$ cat config.mk
export PLATFORM = ihp-sg13g2
export DESIGN_NAME = cnt_dly_macrocell_flat
export DESIGN_NICKNAME = d
export VERILOG_FILES = /design/src/rtl/cnt_dly_if.sv /design/src/rtl/cnt_dly_macrocell.sv /design/src/flat_wrapper.sv
export SDC_FILE = /design/constraint.sdc
export NUM_CORES = 1
export LEC_CHECK = 0
export BUFFER_PORTS_ARGS = -buffer_cell sg13g2_buf_4
export CAP_MARGIN = 20
export CORE_ASPECT_RATIO = 2
export CORE_UTILIZATION = 30
export CTS_CLUSTER_DIAMETER = 120
export DETAILED_ROUTE_END_ITERATION = 12
export GPL_TIMING_DRIVEN = 0
export PLACE_DENSITY_LB_ADDON = 0.2
export SETUP_SLACK_MARGIN = 0.1
export SLEW_MARGIN = 20
export SYNTH_ARGS = -nofsm -noshare
export SYNTH_HDL_FRONTEND = slang
export SYNTH_SLANG_ARGS = --single-unit
$ cat constraint.sdc
create_clock -name clk -period 3.8 [get_ports clk]
set_input_delay 0.38 -clock clk [delete_from_list [all_inputs] [get_ports clk]]
set_output_delay 0.38 -clock clk [all_outputs]
set_load 0.1 [all_outputs]
$ cat src/rtl/cnt_dly_if.sv
// cnt_dly_if
// Groups the configuration, strobe, input and status signals of one CNT/DLY
// macrocell so that the macrocell and its driver connect through one port.
//   cfg_ck_sel    : clock-source select code (0..NSRC-1 valid)
//   cfg_edge_mode : edge / reset mode
//   cfg_func      : 00 DLY, 01 CNT, 10 edge detect, 11 wake/sleep (reserved)
//   cfg_data      : reload / delay / pulse length
//   ck_src_tick   : one-cycle clock-enable strobes, one per source
//   ext_in        : macrocell input, synchronous to clk
//   dly_out       : DLY / edge-detect output level
//   cnt_end       : one-cycle terminal-count pulse
//   cnt_val       : current counter value
//   cfg_err       : reserved clock code or reserved function selected
// master drives configuration and inputs; slave is the macrocell.
interface cnt_dly_if #(
    parameter int WIDTH = 14,
    parameter int NSRC  = 13
) ();
    logic [3:0]       cfg_ck_sel;
    logic [1:0]       cfg_edge_mode;
    logic [1:0]       cfg_func;
    logic [WIDTH-1:0] cfg_data;
    logic [NSRC-1:0]  ck_src_tick;
    logic             ext_in;
    logic             dly_out;
    logic             cnt_end;
    logic [WIDTH-1:0] cnt_val;
    logic             cfg_err;

    modport master (
        output cfg_ck_sel, cfg_edge_mode, cfg_func, cfg_data, ck_src_tick, ext_in,
        input  dly_out, cnt_end, cnt_val, cfg_err
    );

    modport slave (
        input  cfg_ck_sel, cfg_edge_mode, cfg_func, cfg_data, ck_src_tick, ext_in,
        output dly_out, cnt_end, cnt_val, cfg_err
    );
endinterface

$ cat src/rtl/cnt_dly_macrocell.sv
// cnt_dly_macrocell
// Behavioural model of one CNT/DLY macrocell: free-running counter with
// terminal-count pulse, glitch-filtering delay line, and retriggerable
// edge-detect pulse generator, all timed by a selectable clock-enable strobe.
// Ports:
//   clk   : system clock, rising edge
//   rst_n : asynchronous active-low reset
//   bus   : cnt_dly_if slave (configuration, strobes, ext_in, outputs)
//
// state | meaning
// IDLE  | not timing; CNT loads on next clk, DLY/ED wait for a qualified edge
// RUN   | counting down on ticks of the selected clock source
module cnt_dly_macrocell #(
    parameter int WIDTH = 14,
    parameter int NSRC  = 13
) (
    input  logic      clk,
    input  logic      rst_n,
    cnt_dly_if.slave  bus
);
    localparam logic [1:0] FUNC_DLY = 2'b00;
    localparam logic [1:0] FUNC_CNT = 2'b01;
    localparam logic [1:0] FUNC_ED  = 2'b10;
    localparam logic [1:0] FUNC_WS  = 2'b11;
    localparam logic [WIDTH-1:0] ONE = {{(WIDTH-1){1'b0}}, 1'b1};

    typedef enum logic {ST_IDLE = 1'b0, ST_RUN = 1'b1} state_t;

    state_t           r_state, w_state_nx;
    logic [WIDTH-1:0] r_cnt, w_cnt_nx;
    logic             r_dly, w_dly_nx;
    logic             r_end, w_end_nx;
    logic             r_in_q;
    logic [1:0]       r_func_q;
    logic             r_func_vld;

    logic w_code_ok, w_tick, w_rise, w_fall, w_qe, w_crst, w_func_chg;

    always_comb begin
        w_code_ok = (int'(bus.cfg_ck_sel) < NSRC);
        w_tick    = 1'b0;
        for (int i = 0; i < NSRC; i++) begin
            if (int'(bus.cfg_ck_sel) == i) w_tick = bus.ck_src_tick[i];
        end
    end

    assign bus.cfg_err = ~w_code_ok | (bus.cfg_func == FUNC_WS);

    // qe qualifies DLY/ED triggers; crst is the CNT reload condition, which
    // in mode 11 is a level rather than an edge.
    always_comb begin
        w_rise = bus.ext_in & ~r_in_q;
        w_fall = ~bus.ext_in & r_in_q;
        w_qe   = 1'b0;
        w_crst = 1'b0;
        case (bus.cfg_edge_mode)
            2'b00: begin w_qe = w_rise | w_fall; w_crst = w_rise | w_fall; end
            2'b01: begin w_qe = w_fall;          w_crst = w_fall;          end
            2'b10: begin w_qe = w_rise;          w_crst = w_rise;          end
            default: begin w_qe = 1'b0;          w_crst = bus.ext_in;      end
        endcase
    end

    // r_func_vld masks the first cycle after reset so the initial function
    // value is not mistaken for a change.
    assign w_func_chg = r_func_vld & (bus.cfg_func != r_func_q);

    always_comb begin
        w_state_nx = r_state;
        w_cnt_nx   = r_cnt;
        w_dly_nx   = r_dly;
        w_end_nx   = 1'b0;
        if (bus.cfg_func == FUNC_WS || w_func_chg) begin
            w_state_nx = ST_IDLE;
            w_cnt_nx   = '0;
            w_dly_nx   = 1'b0;
        end else begin
            case (bus.cfg_func)
                FUNC_CNT: begin
                    w_dly_nx = 1'b0;
                    if (r_state == ST_IDLE) begin
                        w_state_nx = ST_RUN;
                        w_cnt_nx   = bus.cfg_data;
                    end else if (w_crst) begin
                        w_cnt_nx = bus.cfg_data;
                    end else if (w_tick) begin
                        if (r_cnt == '0) begin
                            w_cnt_nx = bus.cfg_data;
                            w_end_nx = 1'b1;
                        end else begin
                            w_cnt_nx = r_cnt - ONE;
                        end
                    end
                end
                FUNC_DLY: begin
                    if (bus.cfg_edge_mode == 2'b11) begin
                        w_state_nx = ST_IDLE;
                        w_dly_nx   = 1'b0;
                    end else if (r_state == ST_IDLE) begin
                        if (w_qe) begin
                            w_state_nx = ST_RUN;
                            w_cnt_nx   = bus.cfg_data;
                        end else if (w_rise | w_fall) begin
                            w_dly_nx = bus.ext_in;
                        end
                    end else if (bus.ext_in == r_dly) begin
                        // input fell back before the delay expired: drop it
                        w_state_nx = ST_IDLE;
                    end else if (w_tick) begin
                        if (r_cnt == '0) begin
                            w_dly_nx   = bus.ext_in;
                            w_state_nx = ST_IDLE;
                        end else begin
                            w_cnt_nx = r_cnt - ONE;
                        end
                    end
                end
                FUNC_ED: begin
                    if (w_qe) begin
                        w_state_nx = ST_RUN;
                        w_dly_nx   = 1'b1;
                        w_cnt_nx   = bus.cfg_data;
                    end else if (r_state == ST_RUN && w_tick) begin
                        if (r_cnt == '0) begin
                            w_dly_nx   = 1'b0;
                            w_state_nx = ST_IDLE;
                        end else begin
                            w_cnt_nx = r_cnt - ONE;
                        end
                    end
                end
                default: ;
            endcase
        end
    end

    always_ff @(posedge clk or negedge rst_n) begin
        if (!rst_n) begin
            r_state    <= ST_IDLE;
            r_cnt      <= '0;
            r_dly      <= 1'b0;
            r_end      <= 1'b0;
            r_in_q     <= 1'b0;
            r_func_q   <= 2'b00;
            r_func_vld <= 1'b0;
        end else begin
            r_state    <= w_state_nx;
            r_cnt      <= w_cnt_nx;
            r_dly      <= w_dly_nx;
            r_end      <= w_end_nx;
            r_in_q     <= bus.ext_in;
            r_func_q   <= bus.cfg_func;
            r_func_vld <= 1'b1;
        end
    end

    assign bus.dly_out = r_dly;
    assign bus.cnt_end = r_end;
    assign bus.cnt_val = r_cnt;
endmodule

$ cat src/flat_wrapper.sv
// flat-port wrapper written by rule: the top's interface ports become plain ports
module cnt_dly_macrocell_flat 
#(
    parameter int WIDTH = 14,
    parameter int NSRC  = 13
)
  (clk, rst_n, bus_cfg_ck_sel, bus_cfg_edge_mode, bus_cfg_func, bus_cfg_data, bus_ck_src_tick, bus_ext_in, bus_dly_out, bus_cnt_end, bus_cnt_val, bus_cfg_err);
  cnt_dly_if #(.WIDTH(WIDTH), .NSRC(NSRC)) bus_i ();
  input  logic clk;
  input  logic rst_n;
  input wire logic [$bits(bus_i.cfg_ck_sel)-1:0] bus_cfg_ck_sel;
  input wire logic [$bits(bus_i.cfg_edge_mode)-1:0] bus_cfg_edge_mode;
  input wire logic [$bits(bus_i.cfg_func)-1:0] bus_cfg_func;
  input wire logic [$bits(bus_i.cfg_data)-1:0] bus_cfg_data;
  input wire logic [$bits(bus_i.ck_src_tick)-1:0] bus_ck_src_tick;
  input wire logic [$bits(bus_i.ext_in)-1:0] bus_ext_in;
  output wire logic [$bits(bus_i.dly_out)-1:0] bus_dly_out;
  output wire logic [$bits(bus_i.cnt_end)-1:0] bus_cnt_end;
  output wire logic [$bits(bus_i.cnt_val)-1:0] bus_cnt_val;
  output wire logic [$bits(bus_i.cfg_err)-1:0] bus_cfg_err;
  assign bus_i.cfg_ck_sel = bus_cfg_ck_sel;
  assign bus_i.cfg_edge_mode = bus_cfg_edge_mode;
  assign bus_i.cfg_func = bus_cfg_func;
  assign bus_i.cfg_data = bus_cfg_data;
  assign bus_i.ck_src_tick = bus_ck_src_tick;
  assign bus_i.ext_in = bus_ext_in;
  assign bus_dly_out = bus_i.dly_out;
  assign bus_cnt_end = bus_i.cnt_end;
  assign bus_cnt_val = bus_i.cnt_val;
  assign bus_cfg_err = bus_i.cfg_err;
  cnt_dly_macrocell #(.WIDTH(WIDTH), .NSRC(NSRC)) u_core (.clk(clk), .rst_n(rst_n), .bus(bus_i));
endmodule
==> results.json, run 1 <==
{
  "dieArea_um2": 19400,
  "start_util_pct": 30.6,
  "cp.arrival_ns": 2.17,
  "cp-startpoint": "bus_cfg_func[1]",
  "critPathMaxStageDelay_ns": 0.30,
  "track_usage_pct": 6.31,
  "yosysTopAreaCell": "dfrbpq_1",
  "synth_compound_area_share_pct": 26.3,
  "synth.top_cell.area_share_pct": 32.5,
  "power_switching_w": 0.000320,
  "fin_crit_sh_pct": 56.5,
  "slew_headroom_pct": 82.4,
  "cp_max_fo": 8,
  "gp_congestion": 0.488,
  "maxSlewViolCount": 0,
  "dp_hpwl_um": 7100,
  "routed.top_layer": "Metal4",
  "antenna_found_initial": 0,
  "viasPerCell": 6.40,
  "drc": 0,
  "io_buffers": 54,
  "end_kind": "flop",
  "p_sw_share_pct": 36.0,
  "total_power_w": 0.000890,
  "io_pins": 55,
  "antenna_left": 0,
  "power_frac_seq_pct": 41.4,
  "syn_to_final_growth_pct": 30.6,
  "skew_ns": 0.00242,
  "fmax_mhz": 465,
  "fin_nets": 343,
  "setup-tns-final_ns": 0,
  "ys.flop_type": "dfrbpq_1",
  "multi_input_area_um2": 1940,
  "cts_root_buffer": "buf_8",
  "final_cell_mix": "buf_4, o21ai_1, nor2_1",
  "synthXorXnorAreaFrac_pct": 1.37,
  "reg2reg_depth": 12,
  "yosys.area_share.simple_pct": 29.4,
  "fanout_violations": 0,
  "endpoint": "u_core.bus.cnt_val[0]",
  "wirelength_metal2_um": 5000,
  "die_h_um": 180,
  "r2r_start": "u_core.r_state",
  "tightestPinTransition_ns": 0.442,
  "hold_buffers": 0,
  "layout_min_cycle_time_ns": 2.15,
  "rows": 38,
  "synth_mux_area_share_pct": 4.07,
  "crit_path_top_delay_cell": "nand4_1",
  "final_common_cell": "buf_4",
  "postCtsSetupBuffers": 0,
  "die_x_um": 108,
  "synth_comb_area_leader": "simple AND/OR/NAND/NOR gates",
  "start_kind": "input port",
  "ys_ff_latch": 21,
  "drt-initial-drc-count": 154,
  "via_count": 1958,
  "tap_cells": 0,
  "cts_max_path_buffers": 2,
  "synth_nets": 275,
  "dr_wl_metal4_um": 589,
  "path_clk_slew_ns": 0.03,
  "r2r_end": "u_core.bus.cnt_val[0]",
  "coreArea_um2": 10300,
  "finalHoldViolCount": 0,
  "cp_top_family": "buffers and inverters",
  "crit_top_cell": "buf_4",
  "synth_area_per_cell_um2": 13.4,
  "power_density_nw_per_um2": 215,
  "pwr-share-comb_pct": 40.4,
  "cts_tree": "built",
  "grt_pass1_wl_um": 13300,
  "rsz0062_at_grt": "false",
  "wl_per_cell_um": 27.8,
  "cts_made_buffers": 5,
  "nFillCells": 713,
  "drive_gt1_share_pct": 25.8,
  "drt_wl_total_um": 8500,
  "hold_depth": 2,
  "p_int_w": 0.000569,
  "syn_inst": 237,
  "cts_resized": 0,
  "antenna_cells": 0,
  "hp-class": "reg -> reg",
  "grt_max_degree": 9,
  "h-tree-depth": 2,
  "firstDrtPassIters": 4,
  "status": "finished clean",
  "yosys-top-cells-area": "dfrbpq_1, o21ai_1, nor2_1, a22oi_1, a21oi_1",
  "cp.required_ns": 3.83,
  "cp_cell_sequence": "buf_4 > buf_8 > nand2b_1 > a21oi_1 > nand4_1 > and2_1 > buf_4 > a22oi_1 > buf_4 > buf_1 > buf_8 > buf_1 > a21o_1",
  "worstSetupPathType": "in -> reg",
  "cp_num_cells": 13,
  "leakagePower_nw": 405,
  "worst-path-buf-inv": 7,
  "grt_pass1_vias": 1916,
  "yosysSeqAreaShare_pct": 32.5,
  "layout.area.seq_um2": 1030,
  "r2r_slack_ns": 1.74,
  "ir_worst_vdd_v": 0.00343,
  "cap_violations": 0,
  "ys_types": 33,
  "clkPwrFrac_pct": 18.3,
  "cts_sinks": 21,
  "grt_overflow": 0,
  "report.final.setup_viol": 0,
  "yosys_warnings": 1,
  "syn_area_um2": 3170,
  "wl_metal3_um": 2900,
  "insertion_delay_ns": 0.14
}
-- state kept, by name (all words and copies together), names as in the netlist --
signal	flops
u_core.r_in_q	1
u_core.r_func_q	2
u_core.bus.cnt_val	14
u_core.r_func_vld	1
u_core.bus.cnt_end	1
u_core.r_state	1
u_core.bus.dly_out	1
-- layout make-up --
type | count | share of cell area (%)
Clock buffer | 5 | 2.85
Clock inverter | 3 | 0.395
Timing Repair Buffer | 61 | 20.2
Inverter | 14 | 1.89
Sequential cell | 21 | 24.9
Buffer | 6 | 2.76
Tie cell | 1 | 0.175
Multi-Input combinational cell | 195 | 46.9
-- layer usage --
metal / up-vias / global-route usage [%]
Metal1: 1007 / -
Metal2: 893 / 18.3
Metal3: 58 / 7.62
Metal4: 0 / 0.280
Metal5: - / 0
-- worst reg2reg max path, stage delays in order, from the launching register on --
cell	delay, ns
dfrbpq_1	0.18
buf_8	0.08
buf_1	0.14
inv_2	0.11
nor2_1	0.06
a221oi_1	0.33
nor2_1	0.13
a22oi_1	0.11
buf_4	0.12
buf_1	0.21
buf_8	0.14
buf_1	0.19
a21o_1	0.15
-- cell families after synthesis --
logic type / Yosys count
compound gates: 83
xor+xnor: 3
buf+inv: 20
flops: 21
mux: 7
other cells: 1
simple gates: 102
-- synthesized netlist by cell type (all sizes together), types with 4 or more instances --
| cell type | n |
|---|---|
| or2 | 7 |
| or3 | 4 |
| nand2b | 6 |
| nor2b | 7 |
| nand2 | 17 |
| o21ai | 42 |
| a221oi | 5 |
| a22oi | 15 |
| a21o | 6 |
| and2 | 10 |
| dfrbpq | 21 |
| nand3 | 9 |
| a21oi | 15 |
| buf | 6 |
| nor2 | 25 |
| nor3 | 8 |
| inv | 14 |
| mux2 | 7 |
-- power by group through the flow --
stage	Clock, W	Sequential, W	Combinational (W)
6_report	0.000162	0.000368	0.000359
5_1_grt	0.000179	0.000372	0.000386
4_1_cts	0.000167	0.000369	0.000361
3_5_place_dp	0	0.000371	0.000360
3_3_place_gp	0	0.000371	0.000356
2_1_floorplan	0	0.000467	0.000150
-- worst min-delay path by stage --
stage | from | to | slack (ns)
floorplan | bus_cfg_func[0] | u_core.r_func_q[0] | 0.41
global placement | u_core.bus.cnt_val[2] | u_core.bus.cnt_val[2] | 0.31
detailed placement | u_core.bus.cnt_val[4] | u_core.bus.cnt_val[4] | 0.31
CTS | u_core.bus.cnt_val[4] | u_core.bus.cnt_val[4] | 0.32
global route | bus_cfg_func[1] | u_core.r_func_q[1] | 0.32
finish | u_core.bus.cnt_val[4] | u_core.bus.cnt_val[4] | 0.32
-- through the flow --
stage | instances | instance area (µm²) | utilization, % | hold WS, ns | setup WS (ns)
2_1_floorplan | 237 | 3170 | - | 0.412 | 2.10
3_5_place_dp | 298 | 4000 | 38.7 | 0.305 | 1.47
6_report | 306 | 4140 | 40.0 | 0.325 | 1.65
4_1_cts | 306 | 4140 | 40.0 | 0.321 | 1.62
3_3_place_gp | 291 | 3950 | 38.2 | 0.310 | 1.84
5_1_grt | 306 | 4140 | 40.0 | 0.318 | 1.49
(Power assumes the default switching activity.)
==> run 2, diff against run 1 <==
Clock period 3.8 ns to 2 ns, I/O delays scaled along.
==> results.json, run 2 (same netlist as run 1, synthesis figures left out) <==
{
  "status": "finished clean",
  "fin_nets": 355,
  "cts_made_buffers": 5,
  "drt_wl_total_um": 8740,
  "pre_cts_ws_ns": -0.152,
  "die_h_um": 180,
  "use_metal2_pct": 18.8,
  "final_common_cell": "buf_4",
  "start_kind": "flop",
  "leakagePower_nw": 400,
  "largest_register_ffs": 14,
  "hp-class": "in -> reg",
  "antenna_left": 0,
  "wl_metal3_um": 2920,
  "maxSlewViolCount": 0,
  "worst-path-buf-inv": 2,
  "report.final.setup_viol": 0,
  "crit_path_top_delay_cell": "nor4_2",
  "slew_headroom_pct": 86.6,
  "finalHoldViolCount": 0,
  "path_clk_slew_ns": 0.03,
  "h-tree-depth": 2,
  "start_util_pct": 30.6,
  "grt_pass1_vias": 1951,
  "drive_gt1_share_pct": 26.4,
  "drc": 0,
  "use_metal3_pct": 7.62,
  "die_x_um": 108,
  "cp.arrival_ns": 1.80,
  "grt_use_metal4_pct": 0.373,
  "setup_ws_ns": 0.226,
  "rsz0062_at_grt": "false",
  "cp.required_ns": 2.02,
  "cts_tree": "built",
  "track_usage_pct": 6.46,
  "drt-initial-drc-count": 137,
  "ir_worst_vdd_v": 0.00670,
  "coreArea_um2": 10300,
  "stdcell_area_um2": 4230,
  "syn_to_final_growth_pct": 33.6,
  "wl_per_cell_um": 27.5,
  "cap_violations": 0,
  "antenna_cells": 0,
  "busiest_layer": "Metal2",
  "skew_ns": 0.00203,
  "io_pins": 55,
  "cts_max_path_buffers": 2,
  "tightestPinTransition_ns": 0.335,
  "wirelength_metal2_um": 5320,
  "via_count": 2028,
  "grt_max_degree": 9,
  "critPathMaxStageDelay_ns": 0.26,
  "power_density_nw_per_um2": 406,
  "io_buffers": 54,
  "end_kind": "flop",
  "insertion_delay_ns": 0.14,
  "grt_overflow": 0,
  "dr_wl_metal4_um": 488,
  "cp_cell_sequence": "or3_2 > nor4_2 > nand3_1 > a221oi_1 > buf_4 > buf_2 > a22oi_1 > nor2_2 > a21o_1",
  "cp_max_fo": 8,
  "fanout_violations": 0,
  "firstDrtPassIters": 4,
  "cts_root_buffer": "buf_8",
  "placed_cell_area_um2": 4000,
  "final_cell_mix": "buf_4, o21ai_1, nor2_1",
  "layout_min_cycle_time_ns": 1.77,
  "gp_congestion": 0.488,
  "worstSetupPathType": "reg -> reg",
  "antenna_found_initial": 0,
  "fmax_mhz": 564,
  "tap_cells": 0,
  "rows": 38,
  "fin_crit_sh_pct": 88.7,
  "cp_top_family": "simple AND/OR/NAND/NOR gates",
  "dieArea_um2": 19400,
  "viasPerCell": 6.38,
  "cts_sinks": 21,
  "grt_pass1_wl_um": 13600,
  "dp_hpwl_um": 7100
}
==> run 2: path summary, 6_finish.rpt <==
kind | from | endpoint | slack [ns] | cells past startpoint
setup / recovery | u_core.bus.cnt_val[0] | u_core.bus.cnt_val[7] | 0.23 | 9
hold / removal | bus_cfg_func[1] | u_core.r_func_q[1] | 0.15 | 1
setup reg to reg | u_core.bus.cnt_val[0] | u_core.bus.cnt_val[7] | 0.23 | 9
hold reg to reg | u_core.bus.cnt_val[4] | u_core.bus.cnt_val[4] | 0.33 | 2
max in group asynchronous | rst_n | u_core.r_in_q | 1.19 | 3
min in group asynchronous | rst_n | u_core.bus.cnt_val[9] | 0.50 | 2
==> run 2: per-layer routing <==
layer | vias up | part of all wire [%]
Metal2 | 911 | 61
Metal3 | 78 | 33
Metal1 | 1037 | -
Metal4 | 2 | 5.6
Metal5 | - | 0.080
==> run 2: what timing repair did <==
| item | in CTS | in global routing |
|---|---|---|
| gates resized for setup | 1 | 2 |
| pin swaps | 4 | 5 |
| setup endpoints to repair | 9 | 9 |
| hold buffers | 0 | 0 |
| setup buffers | 5 | 7 |
==> run 2: layout make-up <==
type / count / area (µm²)
multi-input cells: 195 / 1940
plain buffers: 6 / 114
tie cells: 1 / 7.26
repair buffers: 73 / 931
inverters: 14 / 78.0
clock inverters: 3 / 16.3
flip-flops and latches: 21 / 1030
fillers: 709 / 6110
clock buffers: 5 / 118
==> run 2: through the flow <==
stage | power (W) | util (%) | hold slack, ns | cells | TNS [ns]
4_1_cts | 0.00171 | 40.4 | 0.144 | 311 | 0
3_3_place_gp | 0.00138 | 38.2 | 0.301 | 291 | 0
2_1_floorplan | 0.00117 | - | 0.232 | 237 | 0
6_report | 0.00172 | 40.9 | 0.151 | 318 | 0
5_1_grt | 0.00180 | 40.9 | 0.138 | 318 | 0
3_5_place_dp | 0.00139 | 38.7 | 0.301 | 298 | -0.985
==> run 2: where the power goes <==
group	internal [W]	switching, W	total [W]
Clock	0.000189	0.000123	0.000312
Sequential	0.000652	0.0000480	0.000700
Combinational	0.000254	0.000453	0.000707
Total	0.00109	0.000624	0.00172
==> run 3, diff against run 2 <==
Clock period 2 ns to 1.91 ns, I/O delays scaled along.
==> results.json, run 3 (same netlist as run 1, synthesis figures left out) <==
{
  "fmax_mhz": 600,
  "drc": 0,
  "drive_gt1_share_pct": 28.0,
  "cp_max_fo": 8,
  "hold_buffers": 0,
  "dieArea_um2": 19400,
  "die_h_um": 180,
  "grt_pass1_wl_um": 13700,
  "drt_wl_total_um": 8820,
  "path_clk_slew_ns": 0.03,
  "insertion_delay_ns": 0.14,
  "rsz0062_at_grt": "false",
  "cp_cell_sequence": "or3_2 > nor4_2 > nand3_1 > a221oi_1 > buf_4 > buf_4 > a22oi_1 > nor2_2 > a21o_1",
  "final_cell_mix": "buf_4, o21ai_1, nor2_1",
  "ir_worst_vdd_v": 0.00690,
  "layout_min_cycle_time_ns": 1.67,
  "leakagePower_nw": 399,
  "cp.required_ns": 1.93,
  "cts_tree": "built",
  "report.final.setup_viol": 0,
  "skew_ns": 0.00211,
  "critPathMaxStageDelay_ns": 0.23,
  "cts_sinks": 21,
  "coreArea_um2": 10300,
  "fin_nets": 355,
  "cap_violations": 0,
  "h-tree-depth": 2,
  "power_density_nw_per_um2": 424,
  "fanout_violations": 0,
  "start_util_pct": 30.6,
  "r2r_start": "u_core.bus.cnt_val[1]",
  "die_x_um": 108,
  "rows": 38,
  "cp-startpoint": "u_core.bus.cnt_val[1]",
  "wl_per_cell_um": 27.7,
  "cts_root_buffer": "buf_8",
  "status": "finished clean",
  "fin_crit_sh_pct": 87.2,
  "crit_path_top_delay_cell": "or3_2",
  "holdCritStartpoint": "bus_cfg_func[1]",
  "gp_congestion": 0.488,
  "crit_top_cell": "buf_4",
  "dp_cells": 298,
  "tightestPinTransition_ns": 0.326,
  "drt-initial-drc-count": 144,
  "final_cells": 318,
  "worstSetupPathType": "reg -> reg",
  "grt_pass1_vias": 1956,
  "final_common_cell": "buf_4",
  "slew_headroom_pct": 87.0,
  "wirelength_metal2_um": 5370,
  "antenna_cells": 0,
  "end_kind": "flop",
  "hp-class": "in -> reg",
  "cts_max_path_buffers": 2,
  "utilization_pct": 41.1,
  "grt_max_degree": 9,
  "track_usage_pct": 6.54,
  "setup-tns-final_ns": 0,
  "viasPerCell": 6.46,
  "via_count": 2055,
  "io_pins": 55,
  "tap_cells": 0,
  "largest_register_ffs": 14,
  "io_buffers": 54,
  "dr_wl_metal4_um": 514,
  "cp.arrival_ns": 1.69,
  "grt_overflow": 0,
  "finalHoldWorstSlack_ns": 0.142,
  "antenna_found_initial": 0,
  "start_kind": "flop",
  "wl_metal3_um": 2930,
  "total_power_w": 0.00180,
  "firstDrtPassIters": 4,
  "cts_made_buffers": 5,
  "syn_to_final_growth_pct": 34.2,
  "dp_hpwl_um": 7100,
  "antenna_left": 0,
  "finalHoldViolCount": 0,
  "maxSlewViolCount": 0
}
==> run 3: cell count changes in the layout (fill, tap and decap cells not counted) <==
cell / delta
mux2_1: -1
buf_4: +2
mux2_2: +1
dfrbpq_2: +3
buf_1: -1
buf_2: -1
dfrbpq_1: -3
==> run 3: path summary, 6_finish.rpt <==
check / endpoint / cells after the start / slack, ns
setup / recovery: u_core.bus.cnt_val[7] / 9 / 0.24
hold / removal: u_core.r_func_q[1] / 1 / 0.14
setup reg to reg: u_core.bus.cnt_val[7] / 9 / 0.24
hold reg to reg: u_core.bus.cnt_val[4] / 2 / 0.33
max in group asynchronous: u_core.r_in_q / 3 / 1.09
min in group asynchronous: u_core.bus.cnt_val[0] / 2 / 0.49
==> run 3: critical path: cells and delay by family (launching register included) <==
kind	cells	cell delay, ns
simple gates	4	0.68
flops	1	0.21
buf+inv	2	0.27
compound gates	3	0.39
==> run 3: metal layers <==
layer / vias to the layer above / track usage, % / part of all wire, %
Metal5: - / 0 / 0
Metal4: 0 / 0.373 / 5.8
Metal2: 935 / 19.2 / 61
Metal1: 1040 / - / -
Metal3: 80 / 7.60 / 33
==> run 3: final cells by class <==
cell class | instances | area (µm²)
fillers | 708 | 6090
plain buffers | 6 | 114
multi-input cells | 195 | 1940
clock inverters | 3 | 16.3
inverters | 14 | 78.0
clock buffers | 5 | 118
repair buffers | 73 | 943
tie cells | 1 | 7.26
flip-flops and latches | 21 | 1030
==> run 3: stage by stage <==
step                      setup slack, ns  area (µm²)
final                               0.244        4250
after global routing                0.125        4250
after CTS                           0.106        4190
after detailed placement           -0.233        4000
after global placement              0.142        3950
after floorplan                     0.214        3170
==> run 3: power breakdown <==
group	internal, W	switching [W]	total, W
clock network	0.000198	0.000128	0.000326
logic	0.000267	0.000474	0.000741
registers	0.000684	0.0000504	0.000735
total	0.00115	0.000653	0.00180
==> run 3: repair_timing <==
item	4_1_cts	5_1_grt
gates resized for setup	2	8
setup endpoints to repair	12	9
setup buffers	6	6
pin swaps	5	7
